`src/rtl/rs232_pixel_gatherer_if.sv`:
```
// UART register bus and merge-engine handshake seen by the pixel gatherer.
// The master side is the gatherer. The slave side is the UART core plus the merge engine.
interface rs232_pixel_gatherer_if #(
    parameter int IMAGE_NUMBER = 4
);
    logic [4:0]                avm_address;
    logic                      avm_read;
    logic                      avm_write;
    logic [31:0]               avm_writedata;
    logic [31:0]               avm_readdata;
    logic                      avm_waitrequest;
    logic                      calc_start;
    logic [IMAGE_NUMBER*8-1:0] calc_images;
    logic                      calc_finish;
    logic [7:0]                calc_result;

    modport master (
        output avm_address, avm_read, avm_write, avm_writedata,
        input  avm_readdata, avm_waitrequest,
        output calc_start, calc_images,
        input  calc_finish, calc_result
    );

    modport slave (
        input  avm_address, avm_read, avm_write, avm_writedata,
        output avm_readdata, avm_waitrequest,
        input  calc_start, calc_images,
        output calc_finish, calc_result
    );
endinterface

```
`src/rtl/rs232_pixel_gatherer.sv`:
```
// Gathers IMAGE_NUMBER bytes per pixel from a polled UART.
// The bytes go to an external merge engine, and the merged byte is stored to SRAM.
// When TX_ECHO is set, each merged byte is also echoed back on UART TX.
//
// state       | meaning
// ------------+----------------------------------------------------------
// S_POLL_RX   | STATUS read in flight, waiting for RX ready (bit 7)
// S_READ_RX   | RX data read in flight, byte goes to slot byte_cnt
// S_WAIT_CALC | bus idle, calc_images held, waiting for calc_finish
// S_POLL_TX   | STATUS read in flight, waiting for TX ready (bit 6)
// S_WRITE_TX  | TX data write of the merged byte in flight
// S_NEXT      | decide between the next pixel and the end of the frame
// S_DONE      | frame complete, no bus traffic until reset
module rs232_pixel_gatherer #(
    parameter int IMAGE_NUMBER = 4,
    parameter int IMAGE_W      = 640,
    parameter int IMAGE_H      = 480,
    parameter int ADDR_W       = 20,
    parameter int TX_ECHO      = 1
) (
    input  logic                  avm_clk,
    input  logic                  avm_rst,
    rs232_pixel_gatherer_if.master bus,
    output logic [7:0]            pixel_value,
    output logic                  pixel_valid,
    output logic [ADDR_W-1:0]     addr_store,
    output logic                  store_finish
);
    localparam int NPIX  = IMAGE_W * IMAGE_H;
    localparam int PIX_W = $clog2(NPIX + 1);

    localparam logic [4:0] A_RX     = 5'd0;
    localparam logic [4:0] A_TX     = 5'd4;
    localparam logic [4:0] A_STATUS = 5'd8;

    typedef enum logic [2:0] {
        S_POLL_RX,
        S_READ_RX,
        S_WAIT_CALC,
        S_POLL_TX,
        S_WRITE_TX,
        S_NEXT,
        S_DONE
    } state_t;

    state_t                    state_q, state_d;
    logic [3:0]                byte_cnt_q, byte_cnt_d;
    logic [PIX_W-1:0]          pix_cnt_q, pix_cnt_d;
    logic                      read_q, read_d;
    logic                      write_q, write_d;
    logic [4:0]                address_q, address_d;
    logic [7:0]                tx_byte_q, tx_byte_d;
    logic                      calc_start_q, calc_start_d;
    logic [IMAGE_NUMBER*8-1:0] images_q, images_d;
    logic [7:0]                pixel_value_q, pixel_value_d;
    logic                      pixel_valid_q, pixel_valid_d;
    logic [ADDR_W-1:0]         addr_store_q, addr_store_d;
    logic                      store_finish_q, store_finish_d;

    logic xfer_done;
    logic unused_rdata;

    // A transfer completes on the first cycle its request sees waitrequest low.
    assign xfer_done    = (read_q | write_q) & ~bus.avm_waitrequest;
    assign unused_rdata = ^bus.avm_readdata[31:8];

    // Next-state logic and the next values of every registered output.
    always_comb begin
        state_d        = state_q;
        byte_cnt_d     = byte_cnt_q;
        pix_cnt_d      = pix_cnt_q;
        read_d         = read_q;
        write_d        = write_q;
        address_d      = address_q;
        tx_byte_d      = tx_byte_q;
        calc_start_d   = 1'b0;
        images_d       = images_q;
        pixel_value_d  = pixel_value_q;
        pixel_valid_d  = 1'b0;
        addr_store_d   = addr_store_q;
        store_finish_d = store_finish_q;

        case (state_q)
            S_POLL_RX: begin
                // A not-ready status keeps read high, so the poll repeats with no idle cycle.
                if (xfer_done && bus.avm_readdata[7]) begin
                    address_d = A_RX;
                    state_d   = S_READ_RX;
                end
            end
            S_READ_RX: begin
                if (xfer_done) begin
                    for (int k = 0; k < IMAGE_NUMBER; k++) begin
                        if (byte_cnt_q == 4'(k)) begin
                            images_d[8*k +: 8] = bus.avm_readdata[7:0];
                        end
                    end
                    if (byte_cnt_q < 4'(IMAGE_NUMBER - 1)) begin
                        byte_cnt_d = byte_cnt_q + 4'd1;
                        address_d  = A_STATUS;
                        state_d    = S_POLL_RX;
                    end else begin
                        byte_cnt_d   = 4'd0;
                        read_d       = 1'b0;
                        calc_start_d = 1'b1;
                        state_d      = S_WAIT_CALC;
                    end
                end
            end
            S_WAIT_CALC: begin
                if (bus.calc_finish) begin
                    pixel_value_d = bus.calc_result;
                    pixel_valid_d = 1'b1;
                    addr_store_d  = ADDR_W'(pix_cnt_q);
                    pix_cnt_d     = pix_cnt_q + 1'b1;
                    if (TX_ECHO != 0) begin
                        read_d    = 1'b1;
                        address_d = A_STATUS;
                        state_d   = S_POLL_TX;
                    end else begin
                        state_d = S_NEXT;
                    end
                end
            end
            S_POLL_TX: begin
                if (xfer_done && bus.avm_readdata[6]) begin
                    read_d    = 1'b0;
                    write_d   = 1'b1;
                    address_d = A_TX;
                    tx_byte_d = pixel_value_q;
                    state_d   = S_WRITE_TX;
                end
            end
            S_WRITE_TX: begin
                if (xfer_done) begin
                    write_d = 1'b0;
                    state_d = S_NEXT;
                end
            end
            S_NEXT: begin
                if (pix_cnt_q == PIX_W'(NPIX)) begin
                    store_finish_d = 1'b1;
                    state_d        = S_DONE;
                end else begin
                    read_d    = 1'b1;
                    address_d = A_STATUS;
                    state_d   = S_POLL_RX;
                end
            end
            S_DONE: begin
            end
            default: begin
                state_d = S_POLL_RX;
            end
        endcase
    end

    // State and output registers. The reset value starts the first STATUS poll.
    always_ff @(posedge avm_clk or negedge avm_rst) begin
        if (!avm_rst) begin
            state_q        <= S_POLL_RX;
            byte_cnt_q     <= '0;
            pix_cnt_q      <= '0;
            read_q         <= 1'b1;
            write_q        <= 1'b0;
            address_q      <= A_STATUS;
            tx_byte_q      <= '0;
            calc_start_q   <= 1'b0;
            images_q       <= '0;
            pixel_value_q  <= '0;
            pixel_valid_q  <= 1'b0;
            addr_store_q   <= '0;
            store_finish_q <= 1'b0;
        end else begin
            state_q        <= state_d;
            byte_cnt_q     <= byte_cnt_d;
            pix_cnt_q      <= pix_cnt_d;
            read_q         <= read_d;
            write_q        <= write_d;
            address_q      <= address_d;
            tx_byte_q      <= tx_byte_d;
            calc_start_q   <= calc_start_d;
            images_q       <= images_d;
            pixel_value_q  <= pixel_value_d;
            pixel_valid_q  <= pixel_valid_d;
            addr_store_q   <= addr_store_d;
            store_finish_q <= store_finish_d;
        end
    end

    assign bus.avm_address   = address_q;
    assign bus.avm_read      = read_q;
    assign bus.avm_write     = write_q;
    assign bus.avm_writedata = {24'h0, tx_byte_q};
    assign bus.calc_start    = calc_start_q;
    assign bus.calc_images   = images_q;
    assign pixel_value       = pixel_value_q;
    assign pixel_valid       = pixel_valid_q;
    assign addr_store        = addr_store_q;
    assign store_finish      = store_finish_q;
endmodule

```
`src/flat_wrapper.sv`:
```
// flat-port wrapper written by rule: the top's interface ports become plain ports
module rs232_pixel_gatherer_flat 
#(
    parameter int IMAGE_NUMBER = 4,
    parameter int IMAGE_W      = 640,
    parameter int IMAGE_H      = 480,
    parameter int ADDR_W       = 20,
    parameter int TX_ECHO      = 1
)
  (avm_clk, avm_rst, pixel_value, pixel_valid, addr_store, store_finish, bus_avm_address, bus_avm_read, bus_avm_write, bus_avm_writedata, bus_avm_readdata, bus_avm_waitrequest, bus_calc_start, bus_calc_images, bus_calc_finish, bus_calc_result);
  rs232_pixel_gatherer_if #(.IMAGE_NUMBER(IMAGE_NUMBER)) bus_i ();
  input  logic avm_clk;
  input  logic avm_rst;
  output logic [7:0] pixel_value;
  output logic pixel_valid;
  output logic [ADDR_W-1:0] addr_store;
  output logic store_finish;
  output wire logic [$bits(bus_i.avm_address)-1:0] bus_avm_address;
  output wire logic [$bits(bus_i.avm_read)-1:0] bus_avm_read;
  output wire logic [$bits(bus_i.avm_write)-1:0] bus_avm_write;
  output wire logic [$bits(bus_i.avm_writedata)-1:0] bus_avm_writedata;
  input wire logic [$bits(bus_i.avm_readdata)-1:0] bus_avm_readdata;
  input wire logic [$bits(bus_i.avm_waitrequest)-1:0] bus_avm_waitrequest;
  output wire logic [$bits(bus_i.calc_start)-1:0] bus_calc_start;
  output wire logic [$bits(bus_i.calc_images)-1:0] bus_calc_images;
  input wire logic [$bits(bus_i.calc_finish)-1:0] bus_calc_finish;
  input wire logic [$bits(bus_i.calc_result)-1:0] bus_calc_result;
  assign bus_avm_address = bus_i.avm_address;
  assign bus_avm_read = bus_i.avm_read;
  assign bus_avm_write = bus_i.avm_write;
  assign bus_avm_writedata = bus_i.avm_writedata;
  assign bus_i.avm_readdata = bus_avm_readdata;
  assign bus_i.avm_waitrequest = bus_avm_waitrequest;
  assign bus_calc_start = bus_i.calc_start;
  assign bus_calc_images = bus_i.calc_images;
  assign bus_i.calc_finish = bus_calc_finish;
  assign bus_i.calc_result = bus_calc_result;
  rs232_pixel_gatherer #(.IMAGE_NUMBER(IMAGE_NUMBER), .IMAGE_W(IMAGE_W), .IMAGE_H(IMAGE_H), .ADDR_W(ADDR_W), .TX_ECHO(TX_ECHO)) u_core (.avm_clk(avm_clk), .avm_rst(avm_rst), .bus(bus_i), .pixel_value(pixel_value), .pixel_valid(pixel_valid), .addr_store(addr_store), .store_finish(store_finish));
endmodule
```
`config.mk`:
```
export PLATFORM = ihp-sg13g2
export DESIGN_NAME = rs232_pixel_gatherer_flat
export DESIGN_NICKNAME = d
export VERILOG_FILES = /design/src/rtl/rs232_pixel_gatherer_if.sv /design/src/rtl/rs232_pixel_gatherer.sv /design/src/flat_wrapper.sv
export SDC_FILE = /design/constraint.sdc
export NUM_CORES = 1
export LEC_CHECK = 0
export ABC_AREA = 1
export BUFFER_PORTS_ARGS = -buffer_cell sg13g2_buf_2
export CORE_MARGIN = 30
export CORE_UTILIZATION = 50
export DETAILED_ROUTE_END_ITERATION = 16
export PLACE_DENSITY = 0.88
export SLEW_MARGIN = 30
export SYNTH_ARGS = -nofsm -noshare
export SYNTH_HDL_FRONTEND = slang
export SYNTH_SLANG_ARGS = --single-unit
```
`constraint.sdc`:
```
create_clock -name avm_clk -period 1.6 [get_ports avm_clk]
set_input_delay 0 -clock avm_clk [delete_from_list [all_inputs] [get_ports avm_clk]]
set_output_delay 0 -clock avm_clk [all_outputs]
set_load 0.005 [all_outputs]
```
[Word level (Yosys, flattened, before mapping)]
Cells that the tools add are included.
Widths: inputs -> output; s select.
Storage, ports and cells
  flip-flop bits (word level): 103
  bits of input ports: 44
  output and inout bits: 102
  logic and storage cells: 90
Cells by class
  add/sub/neg operators: 2
  $lt $le $gt $ge: 1
  equality and inequality tests: 18
  multiplexer cells: 30
  bitwise logic cells: 4
  reductions and logical operators: 19
Operator list (number)
  $mux 5: 6
  $pmux 5 s5: 1
  $pmux 3 s7: 1
  $add 19x1->19 const B: 1
  $eq 19x19->1 const B: 1
  $mux 3: 6
  $reduce_and 3->1: 5
  $mux 1: 12
  $reduce_and 6->1: 2
  $ne 2x1->1 const B: 5
  $eq 3x3->1 const B: 3
  $eq 4x2->1 const B: 2
  $reduce_and 2->1: 4
  $reduce_and 7->1: 1
  $eq 3x2->1 const B: 2
  $ne 2x2->1 const B: 3
  $reduce_bool 5->1: 1
  $add 4x1->4 const B: 1
  $eq 4x1->1 const B: 1
  $logic_not 4->1: 1
  $lt 4x2->1 const B: 1
  $mux 4: 1
  $pmux 1 s4: 1
  $reduce_bool 4->1: 1
  other kinds (9): 11

[Longest topological paths before layout]
Gate-level depths: netlist of the first run.
  depth after elaboration: 5
  depth in mapped cells: 11
  gate-level depth less buffers: 10

[Least setup slack after synthesis of the first run]
OpenSTA, ideal clock, no wires.
  path type: register -> register
  start: register u_core.state_q[1]
  end: register u_core.pix_cnt_q[17]
  setup time: 0.118 ns
  data arrival time: 1.139 ns
  required time: 1.482 ns
  setup slack: 0.343 ns
  stages on the path, launching flop included: 9
  path through: dfrbpq_1 inv_4 nor3_2 nand3_1 nor2_2 nand4_1 nor3_2 nand3_1 nor2b_1
Between the ends
  cells in the longest elaborated chain, start to end: 2
RTL lines
  start, declared: RTL line rs232_pixel_gatherer.sv:46  | state_t state_q, state_d;
  start signal, assigned: RTL line rs232_pixel_gatherer.sv:175  | state_q <= state_d;
  $eq 3x2->1: RTL line rs232_pixel_gatherer.sv:83  | case (state_q)
  $reduce_and 2->1 (no line)
  end signal, assigned: RTL line rs232_pixel_gatherer.sv:177  | pix_cnt_q <= pix_cnt_d;
  end, declared: RTL line rs232_pixel_gatherer.sv:48  | logic [PIX_W-1:0] pix_cnt_q, pix_cnt_d;
Every way passes these cells.
A chain may end at the register's enable or synchronous reset.

[Worst setup path in the final report of the first run]
Same ends and word-level chain as after synthesis.

==> flow_summary.yaml, run 1 <==
setup_path:
  slowest_delay_ns: 0.25
  cp_slowest_cell: "dfrbpq_1"
  worst-path-stages: 9
  endpoint_kind: "register"
  criticalPathCategory: "reg2reg"
  path_delay_family: "simple AND/OR/NAND/NOR gates"
  crit_fanout: 5
  reg2reg_slack_ns: 0.09
  r2r_start: "u_core.state_q[1]"
  cp.arrival_ns: 1.73
  start_kind: "register"
  crit_path_start: "u_core.state_q[1]"
  worstPathRequired_ns: 1.82
  rr_endpoint: "u_core.pix_cnt_q[17]"
  crit_end: "u_core.pix_cnt_q[17]"
  reg2reg_depth: 9
  path_cells: "inv_4, nor3_2, nand3_1, nor2_2, nand4_1, buf_2, nor3_2, nand3_1, nor2b_1"
  critical_path_buf_inv_count: 2
global_route:
  grt_max_degree: 17
  globalRouteOverflowTotal: 0
  grt_pass1_wl_mm: 24.9
  antenna_found_initial: 0
  grt_pass1_vias: 3426
  gr-usage-all-layers_pct: 6.65
clock_tree:
  clk_path_buf_depth: 2
  cts_max_level: 4
  cts_tree: "built"
  cts_root_buffer: "buf_4"
  numCtsBuffers: 17
  clkTransAtPathRegs_ns: 0.04
  clkLatencyLatePin_ns: 0.34
  cts_sinks: 98
place:
  postPlaceCellArea_sq_mm: 0.00857
  dp_worst_setup_slack_ns: 0.0754
  io_buffers: 93
  dp.cells: 551
  routabilityCongestion: 0.558
  dp_hpwl_mm: 13.3
pwr:
  pwr-share-seq_pct: 59.6
  p_leak_nw: 405
  vdd_drop_max_mv: 12.2
  powerDensity_mw_per_mm2: 882
  p_sw_share_pct: 24.6
  power_switching_mw: 2.03
  power.combinational.fraction_pct: 23.5
  power_mw: 8.27
  clkPwrFrac_pct: 16.9
  intPower_mw: 6.24
floorplanning:
  die_x_um: 183
  initial_core_util_pct: 51.0
  die-area_sq_mm: 0.0334
  chipHeight_um: 183
  ios: 146
  rows: 32
  taps: 0
  core-area_sq_mm: 0.0148
final_layout:
  nFillCells: 709
  multi_input_area_sq_mm: 0.00215
  finalInstanceArea_sq_mm: 0.00938
  synthToLayoutAreaGrowth_pct: 24.3
  drive_above_1_share_pct: 20.3
  seq_area_sq_mm: 0.00480
  num_antenna_cells: 0
  instances_no_fill: 605
  finalNetCount: 637
routing:
  num_vias: 3339
  remaining_drc_errors: 0
  postRouteAntennaNets: 0
  routedWlPerCell_um: 27.6
  wl_metal4_um: 223
  detail_route.wirelength.metal2_mm: 9.08
  dr.first_iter.drc_count: 147
  routed_wl_mm: 16.7
  metal3_length_mm: 7.38
  firstDrtPassIters: 5
  routed_via_density: 5.52
logic_synthesis:
  avgSynthCellArea_sq_um: 17.4
  synth-compound-area-share_pct: 10.1
  syn_inst: 433
  ys_types: 23
  synth_top_cell_by_area: "dfrbpq_1"
  netlist_area_sq_mm: 0.00754
  synth_xor_area_share_pct: 2.69
  synth-seq-area-share_pct: 63.6
  yosysTopAreaCellShare_pct: 63.6
  synth_common_cells: "dfrbpq_1, nand2_1, o21ai_1, inv_1, nor2_1"
  synth_area_leaders: "dfrbpq_1, o21ai_1, nand2_1"
  synth_comb_area_leader: "simple AND/OR/NAND/NOR gates"
  yosys.area_share.simple_pct: 14.8
  synthMuxAreaShare_pct: 0.722
  synth.most_common_cell: "dfrbpq_1"
  yosys_warnings: 1
  synth_ff_type: "dfrbpq_1"
  ys_ff_latch: 98
timing:
  finalHoldViolations: 0
  final-setup-viol-count: 0
  setup_tns_ns: 0
  worstMarginPinSlew_ns: 0.314
  drv_fanout: 1
  timing.fmax_mhz: 664
  min_period_ns: 1.51
  rsz0062_at_grt: "no"
  relSlewSlack_pct: 87.5
  finalCritPeriodShare_pct: 94.1
  layout_setup_ws_ns: 0.0948
  finClkSkew_ns: 0.00614
  maxSlewViolCount: 0
min_path:
  min_path_type: "in2async"
outcome:
  status: "complete, but fails checks"
  violations: "fanout limit"
flow_run:
  maxCapViolations: 0
-- layout by cell type, fill, tap and decap left out, types with 16 or more instances in the layout --
| master | count |
|---|---|
| nor2_1 | 36 |
| buf_1 | 39 |
| tielo | 28 |
| buf_8 | 16 |
| nand2_1 | 66 |
| dlygate4sd3_1 | 18 |
| dfrbpq_1 | 98 |
| buf_2 | 98 |
| inv_1 | 63 |
| a21oi_1 | 29 |
| o21ai_1 | 54 |
-- routing by layer --
layer	share of wire (%)	track usage [%]	vias to the layer above
Metal1	-	-	1749
Metal2	54	16.7	1532
Metal3	44	10.6	56
Metal4	1.3	0	2
Metal5	0.072	0	-
-- layout make-up --
cell class	count	share of cell area (%)
clock buffers	17	4.18
clock inverters	14	0.813
inverters	50	2.96
multi-input cells	242	22.9
flip-flops and latches	98	51.2
tie cells	28	2.17
repair buffers	156	15.8
-- through the flow --
step                hold slack [ns]  util [%]
floorplan                    0.0970         -
global placement              0.166      57.9
detailed placement            0.174      57.9
CTS                          0.0577      63.0
global route                 0.0597      63.3
finish                       0.0609      63.3
-- registers in the layout, summed over array words and instances (netlist names), 2 cells and up --
| name | cells |
|---|---|
| u_core.addr_store | 19 |
| u_core.bus.avm_address | 2 |
| u_core.bus.calc_images | 32 |
| u_core.byte_cnt_q | 2 |
| u_core.pix_cnt_q | 19 |
| u_core.pixel_value | 8 |
| u_core.state_q | 3 |
| u_core.tx_byte_q | 8 |
-- worst min-delay path by stage --
stage | start | endpoint | slack (ns) | cells past startpoint
after CTS | avm_rst | u_core.bus.calc_images[17] | 0.06 | 2
after floorplan | avm_rst | u_core.addr_store[0] | 0.1 | 0
after detailed placement | bus_calc_result[5] | u_core.pixel_value[5] | 0.17 | 3
after global placement | bus_calc_result[0] | u_core.pixel_value[0] | 0.17 | 3
after global routing | avm_rst | u_core.bus.calc_images[17] | 0.06 | 2
final | avm_rst | u_core.pix_cnt_q[2] | 0.06 | 2
-- logic make-up (layout without fill, tap and decap cells) --
logic type / count (synthesis) / after routing
AO/OA/AOI/OAI: 84 / 84
XOR/XNOR: 14 / 14
flip-flops: 98 / 98
buffers and inverters: 92 / 237
multiplexers: 3 / 3
other: 1 / 28
AND/OR/NAND/NOR: 141 / 141
-- power groups by stage --
stage                     Clock (mW)  Sequential, mW  Combinational [mW]
after floorplan                    0            4.91               0.866
after global placement             0            4.92                1.82
after detailed placement           0            4.96                1.91
after CTS                       1.42            4.93                1.95
after global routing            1.52            5.00                2.19
final                           1.40            4.93                1.94
-- what timing repair did --
action | 4_1_cts | 5_1_grt
resized for setup | 0 | 2
setup buffers | 0 | 5
hold buffers | 18 | 0
endpoints found under the setup margin | 0 | 25
hold endpoints to repair | 44 | 0
(Power assumes the default switching activity.)
==> run 2: changes to the inputs <==
--- a/config.mk
+++ b/config.mk
@@ -7,10 +7,12 @@
 export LEC_CHECK = 0
 export ABC_AREA = 1
 export BUFFER_PORTS_ARGS = -buffer_cell sg13g2_buf_2
+export CORE_ASPECT_RATIO = 1.4
 export CORE_MARGIN = 30
 export CORE_UTILIZATION = 50
 export DETAILED_ROUTE_END_ITERATION = 16
 export PLACE_DENSITY = 0.88
+export RECOVER_POWER = 100
 export SLEW_MARGIN = 30
 export SYNTH_ARGS = -nofsm -noshare
 export SYNTH_HDL_FRONTEND = slang
==> flow_summary.yaml, run 2 (synthesis gave the netlist of run 1 again) <==
outcome:
  status: "complete, but fails checks"
  violations: "fanout limit"
flow_run:
  maxCapViolations: 0
min_path:
  min_path_type: "in2async"
final_layout:
  finalInstanceArea_sq_mm: 0.00967
  most-common-layout-cells: "buf_1, dfrbpq_1, nand2_1"
  layout_commonest_cell: "buf_1"
  synthToLayoutAreaGrowth_pct: 28.2
  post-route-util_pct: 65.2
  finalNetCount: 644
  largest_reg_flops: 32
  num_antenna_cells: 0
  drive_above_1_share_pct: 8.33
setup_path:
  endpoint_kind: "register"
  cp_slowest_cell: "dfrbpq_2"
  criticalPathCategory: "reg2reg"
  crit_fanout: 5
  critical_path_buf_inv_count: 1
  path_delay_family: "simple AND/OR/NAND/NOR gates"
  r2r_start: "u_core.state_q[1]"
  worstPathRequired_ns: 1.78
  path_cells: "inv_4, nor3_2, nand3_1, nor2_2, nand4_1, nor3_2, nand3_1, nand2_1, nand2_1"
  cp.arrival_ns: 1.66
  slowest_delay_ns: 0.22
  crit_path_start: "u_core.state_q[1]"
  start_kind: "register"
pwr:
  p_leak_nw: 388
  powerDensity_mw_per_mm2: 928
  vdd_drop_max_mv: 8.13
timing:
  timing.fmax_mhz: 675
  relSlewSlack_pct: 87.4
  maxSlewViolCount: 0
  finalHoldViolations: 0
  final-setup-viol-count: 0
  worstMarginPinSlew_ns: 0.315
  finClkSkew_ns: 0.00684
  drv_fanout: 1
  min_period_ns: 1.48
  rsz0062_at_grt: "yes"
  layout_setup_ws_ns: 0.119
  finalCritPeriodShare_pct: 92.6
  setup_tns_ns: 0
floorplanning:
  die-area_sq_mm: 0.0336
  taps: 0
  ios: 146
  initial_core_util_pct: 50.9
  chipHeight_um: 205
  core-area_sq_mm: 0.0148
  die_x_um: 164
  rows: 38
clock_tree:
  numCtsBuffers: 17
  clk_path_buf_depth: 2
  cts_max_level: 4
  cts_sinks: 98
  cts_tree: "built"
  clkLatencyLatePin_ns: 0.30
  clkTransAtPathRegs_ns: 0.03
  cts_root_buffer: "buf_8"
global_route:
  grt_max_degree: 17
  grt_pass1_vias: 3578
  gr-usage-all-layers_pct: 6.91
  globalRouteOverflowTotal: 0
  antenna_found_initial: 0
  grt_pass1_wl_mm: 25.6
routing:
  routed_wl_mm: 17.4
  remaining_drc_errors: 0
  postRouteAntennaNets: 0
  dr.first_iter.drc_count: 133
  routedWlPerCell_um: 28.5
  routed_via_density: 5.69
  firstDrtPassIters: 4
  num_vias: 3485
place:
  dp_hpwl_mm: 13.4
  dp_worst_setup_slack_ns: 0.0577
  routabilityCongestion: 0.563
  io_buffers: 93
  postPlaceCellArea_sq_mm: 0.00859
[run 2: cell types whose count changed in the layout (fill, tap and decap cells not counted), sizes merged]
cell / before / now
buf: 155 / 162
[run 2: power by group]
group	switching, mW	internal, mW
sequential	0.333	4.60
combinational	1.06	0.719
clock	0.743	1.52
[run 2: timing repair]
item                       in CTS  in global routing
setup endpoints to repair       0                 25
setup buffers                   0                 10
hold buffers                   18                  0
hold endpoints to repair       41                  0
gates resized for setup         0                  5
[run 2: final timing paths]
check                                             end  slack [ns]  cells past startpoint
min in group avm_clk            u_core.pixel_value[1]        0.25                      4
max reg2reg                      u_core.pix_cnt_q[18]        0.12                      9
max                              u_core.pix_cnt_q[18]        0.12                      9
min reg2reg                       u_core.tx_byte_q[6]        0.29                      2
max in group asynchronous  u_core.bus.calc_images[24]        1.01                      4
min                             u_core.addr_store[13]        0.12                      2
[run 2: cell type report]
cell class	count	area, sq um
clock buffers	17	749
clock inverters	14	76.2
fillers	728	5150
inverters	50	278
multi-input cells	242	2160
flip-flops and latches	98	4800
tie cells	28	203
repair buffers	163	1400
[run 2: routing by layer]
layer | track usage [%] | routed length [um] | share of wire [%]
Metal4 | 0.213 | 593 | 3.4
Metal3 | 11.1 | 7990 | 46
Metal2 | 16.9 | 8840 | 51
Metal5 | 0 | 0 | 0
[run 2: metrics by stage]
stage / hold slack, ns / std cells / total power, mW
floorplan: 0.0970 / 460 / 5.78
global placement: 0.166 / 553 / 6.75
detailed placement: 0.169 / 553 / 6.87
CTS: 0.0521 / 602 / 9.19
global route: 0.143 / 612 / 9.42
finish: 0.121 / 612 / 8.98
==> run 3: changes to the inputs <==
--- a/config.mk
+++ b/config.mk
@@ -6,12 +6,13 @@
 export NUM_CORES = 1
 export LEC_CHECK = 0
 export ABC_AREA = 1
-export BUFFER_PORTS_ARGS = -buffer_cell sg13g2_buf_2
+export BUFFER_PORTS_ARGS = -buffer_cell sg13g2_buf_1
 export CORE_ASPECT_RATIO = 1.4
 export CORE_MARGIN = 30
-export CORE_UTILIZATION = 50
+export CORE_UTILIZATION = 51
 export DETAILED_ROUTE_END_ITERATION = 16
-export PLACE_DENSITY = 0.88
+export GPL_TIMING_DRIVEN = 0
+export PLACE_DENSITY = 0.89
 export RECOVER_POWER = 100
 export SLEW_MARGIN = 30
 export SYNTH_ARGS = -nofsm -noshare
==> flow_summary.yaml, run 3 (synthesis gave the netlist of run 1 again) <==
floorplanning:
  die-area_sq_mm: 0.0332
  rows: 38
  initial_core_util_pct: 51.4
  ios: 146
  core-area_sq_mm: 0.0147
  taps: 0
  chipHeight_um: 204
  die_x_um: 163
clock_tree:
  cts_sinks: 98
  clkTransAtPathRegs_ns: 0.03
  cts_tree: "built"
  clkLatencyLatePin_ns: 0.30
  numCtsBuffers: 17
  clk_path_buf_depth: 2
  cts_root_buffer: "buf_8"
  cts_max_level: 4
setup_path:
  endpoint_kind: "register"
  criticalPathCategory: "reg2reg"
  r2r_start: "u_core.state_q[1]"
  crit_fanout: 8
  crit_path_start: "u_core.state_q[1]"
  start_kind: "register"
  cp.arrival_ns: 1.67
  worstPathRequired_ns: 1.76
place:
  dp_hpwl_mm: 14.5
  routabilityCongestion: 0.555
  io_buffers: 93
  postPlaceCellArea_sq_mm: 0.00861
timing:
  relSlewSlack_pct: 87.3
  final-setup-viol-count: 0
  min_period_ns: 1.51
  setup_tns_ns: 0
  maxSlewViolCount: 0
  worstMarginPinSlew_ns: 0.318
  drv_fanout: 1
  hold-worst-slack_ns: -0.00584
  finClkSkew_ns: 0.00909
  finalCritPeriodShare_pct: 94.2
  finalHoldViolations: 1
  timing.fmax_mhz: 663
routing:
  dr.first_iter.drc_count: 174
  detail_route.wirelength.metal2_mm: 9.62
  routed_via_density: 5.72
  firstDrtPassIters: 4
  num_vias: 3636
  routed_wl_mm: 18.4
  wl_metal4_um: 847
  metal3_length_mm: 7.91
  routedWlPerCell_um: 28.9
  postRouteAntennaNets: 0
  remaining_drc_errors: 0
min_path:
  worstHoldStart: "bus_avm_waitrequest"
  min_path_type: "in2reg"
final_layout:
  most-common-layout-cells: "buf_1, dfrbpq_1, nand2_1"
  finalNetCount: 668
  drive_above_1_share_pct: 6.76
  synthToLayoutAreaGrowth_pct: 30.1
  num_antenna_cells: 0
  layout_commonest_cell: "buf_1"
  largest_reg_flops: 32
  finalInstanceArea_sq_mm: 0.00982
  post-route-util_pct: 66.8
global_route:
  grt_pass1_vias: 3643
  gr-usage-all-layers_pct: 7.40
  antenna_found_initial: 0
  globalRouteOverflowTotal: 0
  grt_pass1_wl_mm: 26.9
  grt_max_degree: 17
flow_run:
  maxCapViolations: 0
outcome:
  violations: "hold timing, fanout limit"
  status: "complete, but fails checks"
pwr:
  power.combinational.fraction_pct: 20.4
  vdd_drop_max_mv: 10.2
  p_sw_share_pct: 24.4
  clkPwrFrac_pct: 25.0
  power_switching_mw: 2.21
  pwr-share-seq_pct: 54.6
  powerDensity_mw_per_mm2: 924
  power_mw: 9.07
  intPower_mw: 6.86
  p_leak_nw: 383
==> run 3: path summary, 6_finish.rpt <==
path                       cells past startpoint                   endpoint  slack, ns
min in group asynchronous                      2  u_core.bus.calc_images[4]       0.12
max in group asynchronous                      5       u_core.addr_store[2]       0.74
setup reg to reg                               9       u_core.addr_store[2]       0.09
hold reg to reg                                1        u_core.store_finish       0.28
hold / removal                                 4       u_core.byte_cnt_q[0]     -0.006
setup / recovery                               9       u_core.addr_store[2]       0.09
==> run 3: layout make-up <==
cell class | count | area [sq um]
Buffer | 42 | 318
Inverter | 50 | 278
Fill cell | 652 | 4870
Multi-Input combinational cell | 242 | 2160
Sequential cell | 98 | 4800
Timing Repair Buffer | 145 | 1230
Clock inverter | 14 | 76.2
Tie cell | 28 | 203
Clock buffer | 17 | 749
==> run 3: what timing repair did <==
action | in CTS | in global routing
endpoints found under the hold margin | 40 | 0
pin swaps | 2 | 4
resized for setup | 4 | 10
setup buffers | 1 | 7
hold buffers | 17 | 0
endpoints found under the setup margin | 18 | 55
==> run 3: layer usage <==
layer,vias up,global-route usage (%),share of wire [%]
Metal5,-,0,0
Metal4,0,0.0942,4.6
Metal3,144,11.2,43
Metal2,1687,19.2,52
Metal1,1805,-,-
==> run 3: worst max-delay path, stage by stage (launching register included) <==
cell      delay, ns
dfrbpq_1       0.25
inv_4          0.05
nor3_2         0.13
inv_1          0.11
nor2_2         0.12
buf_1          0.14
buf_2          0.15
buf_1          0.14
buf_1          0.19
a21oi_1        0.11
==> run 3: power groups by stage <==
stage | clock network, mW | registers, mW | logic, mW
2_1_floorplan | 0 | 4.91 | 0.866
3_3_place_gp | 0 | 4.93 | 1.66
3_5_place_dp | 0 | 4.96 | 1.78
4_1_cts | 2.29 | 4.94 | 1.84
5_1_grt | 2.37 | 5.01 | 2.11
6_report | 2.27 | 4.95 | 1.85
==> run 3: through the flow <==
step                      cells  setup WS, ns
after floorplan             460         0.343
after global placement      553        -0.812
after detailed placement    580       -0.0401
after CTS                   629       0.00262
after global routing        636       -0.0162
final                       636        0.0921
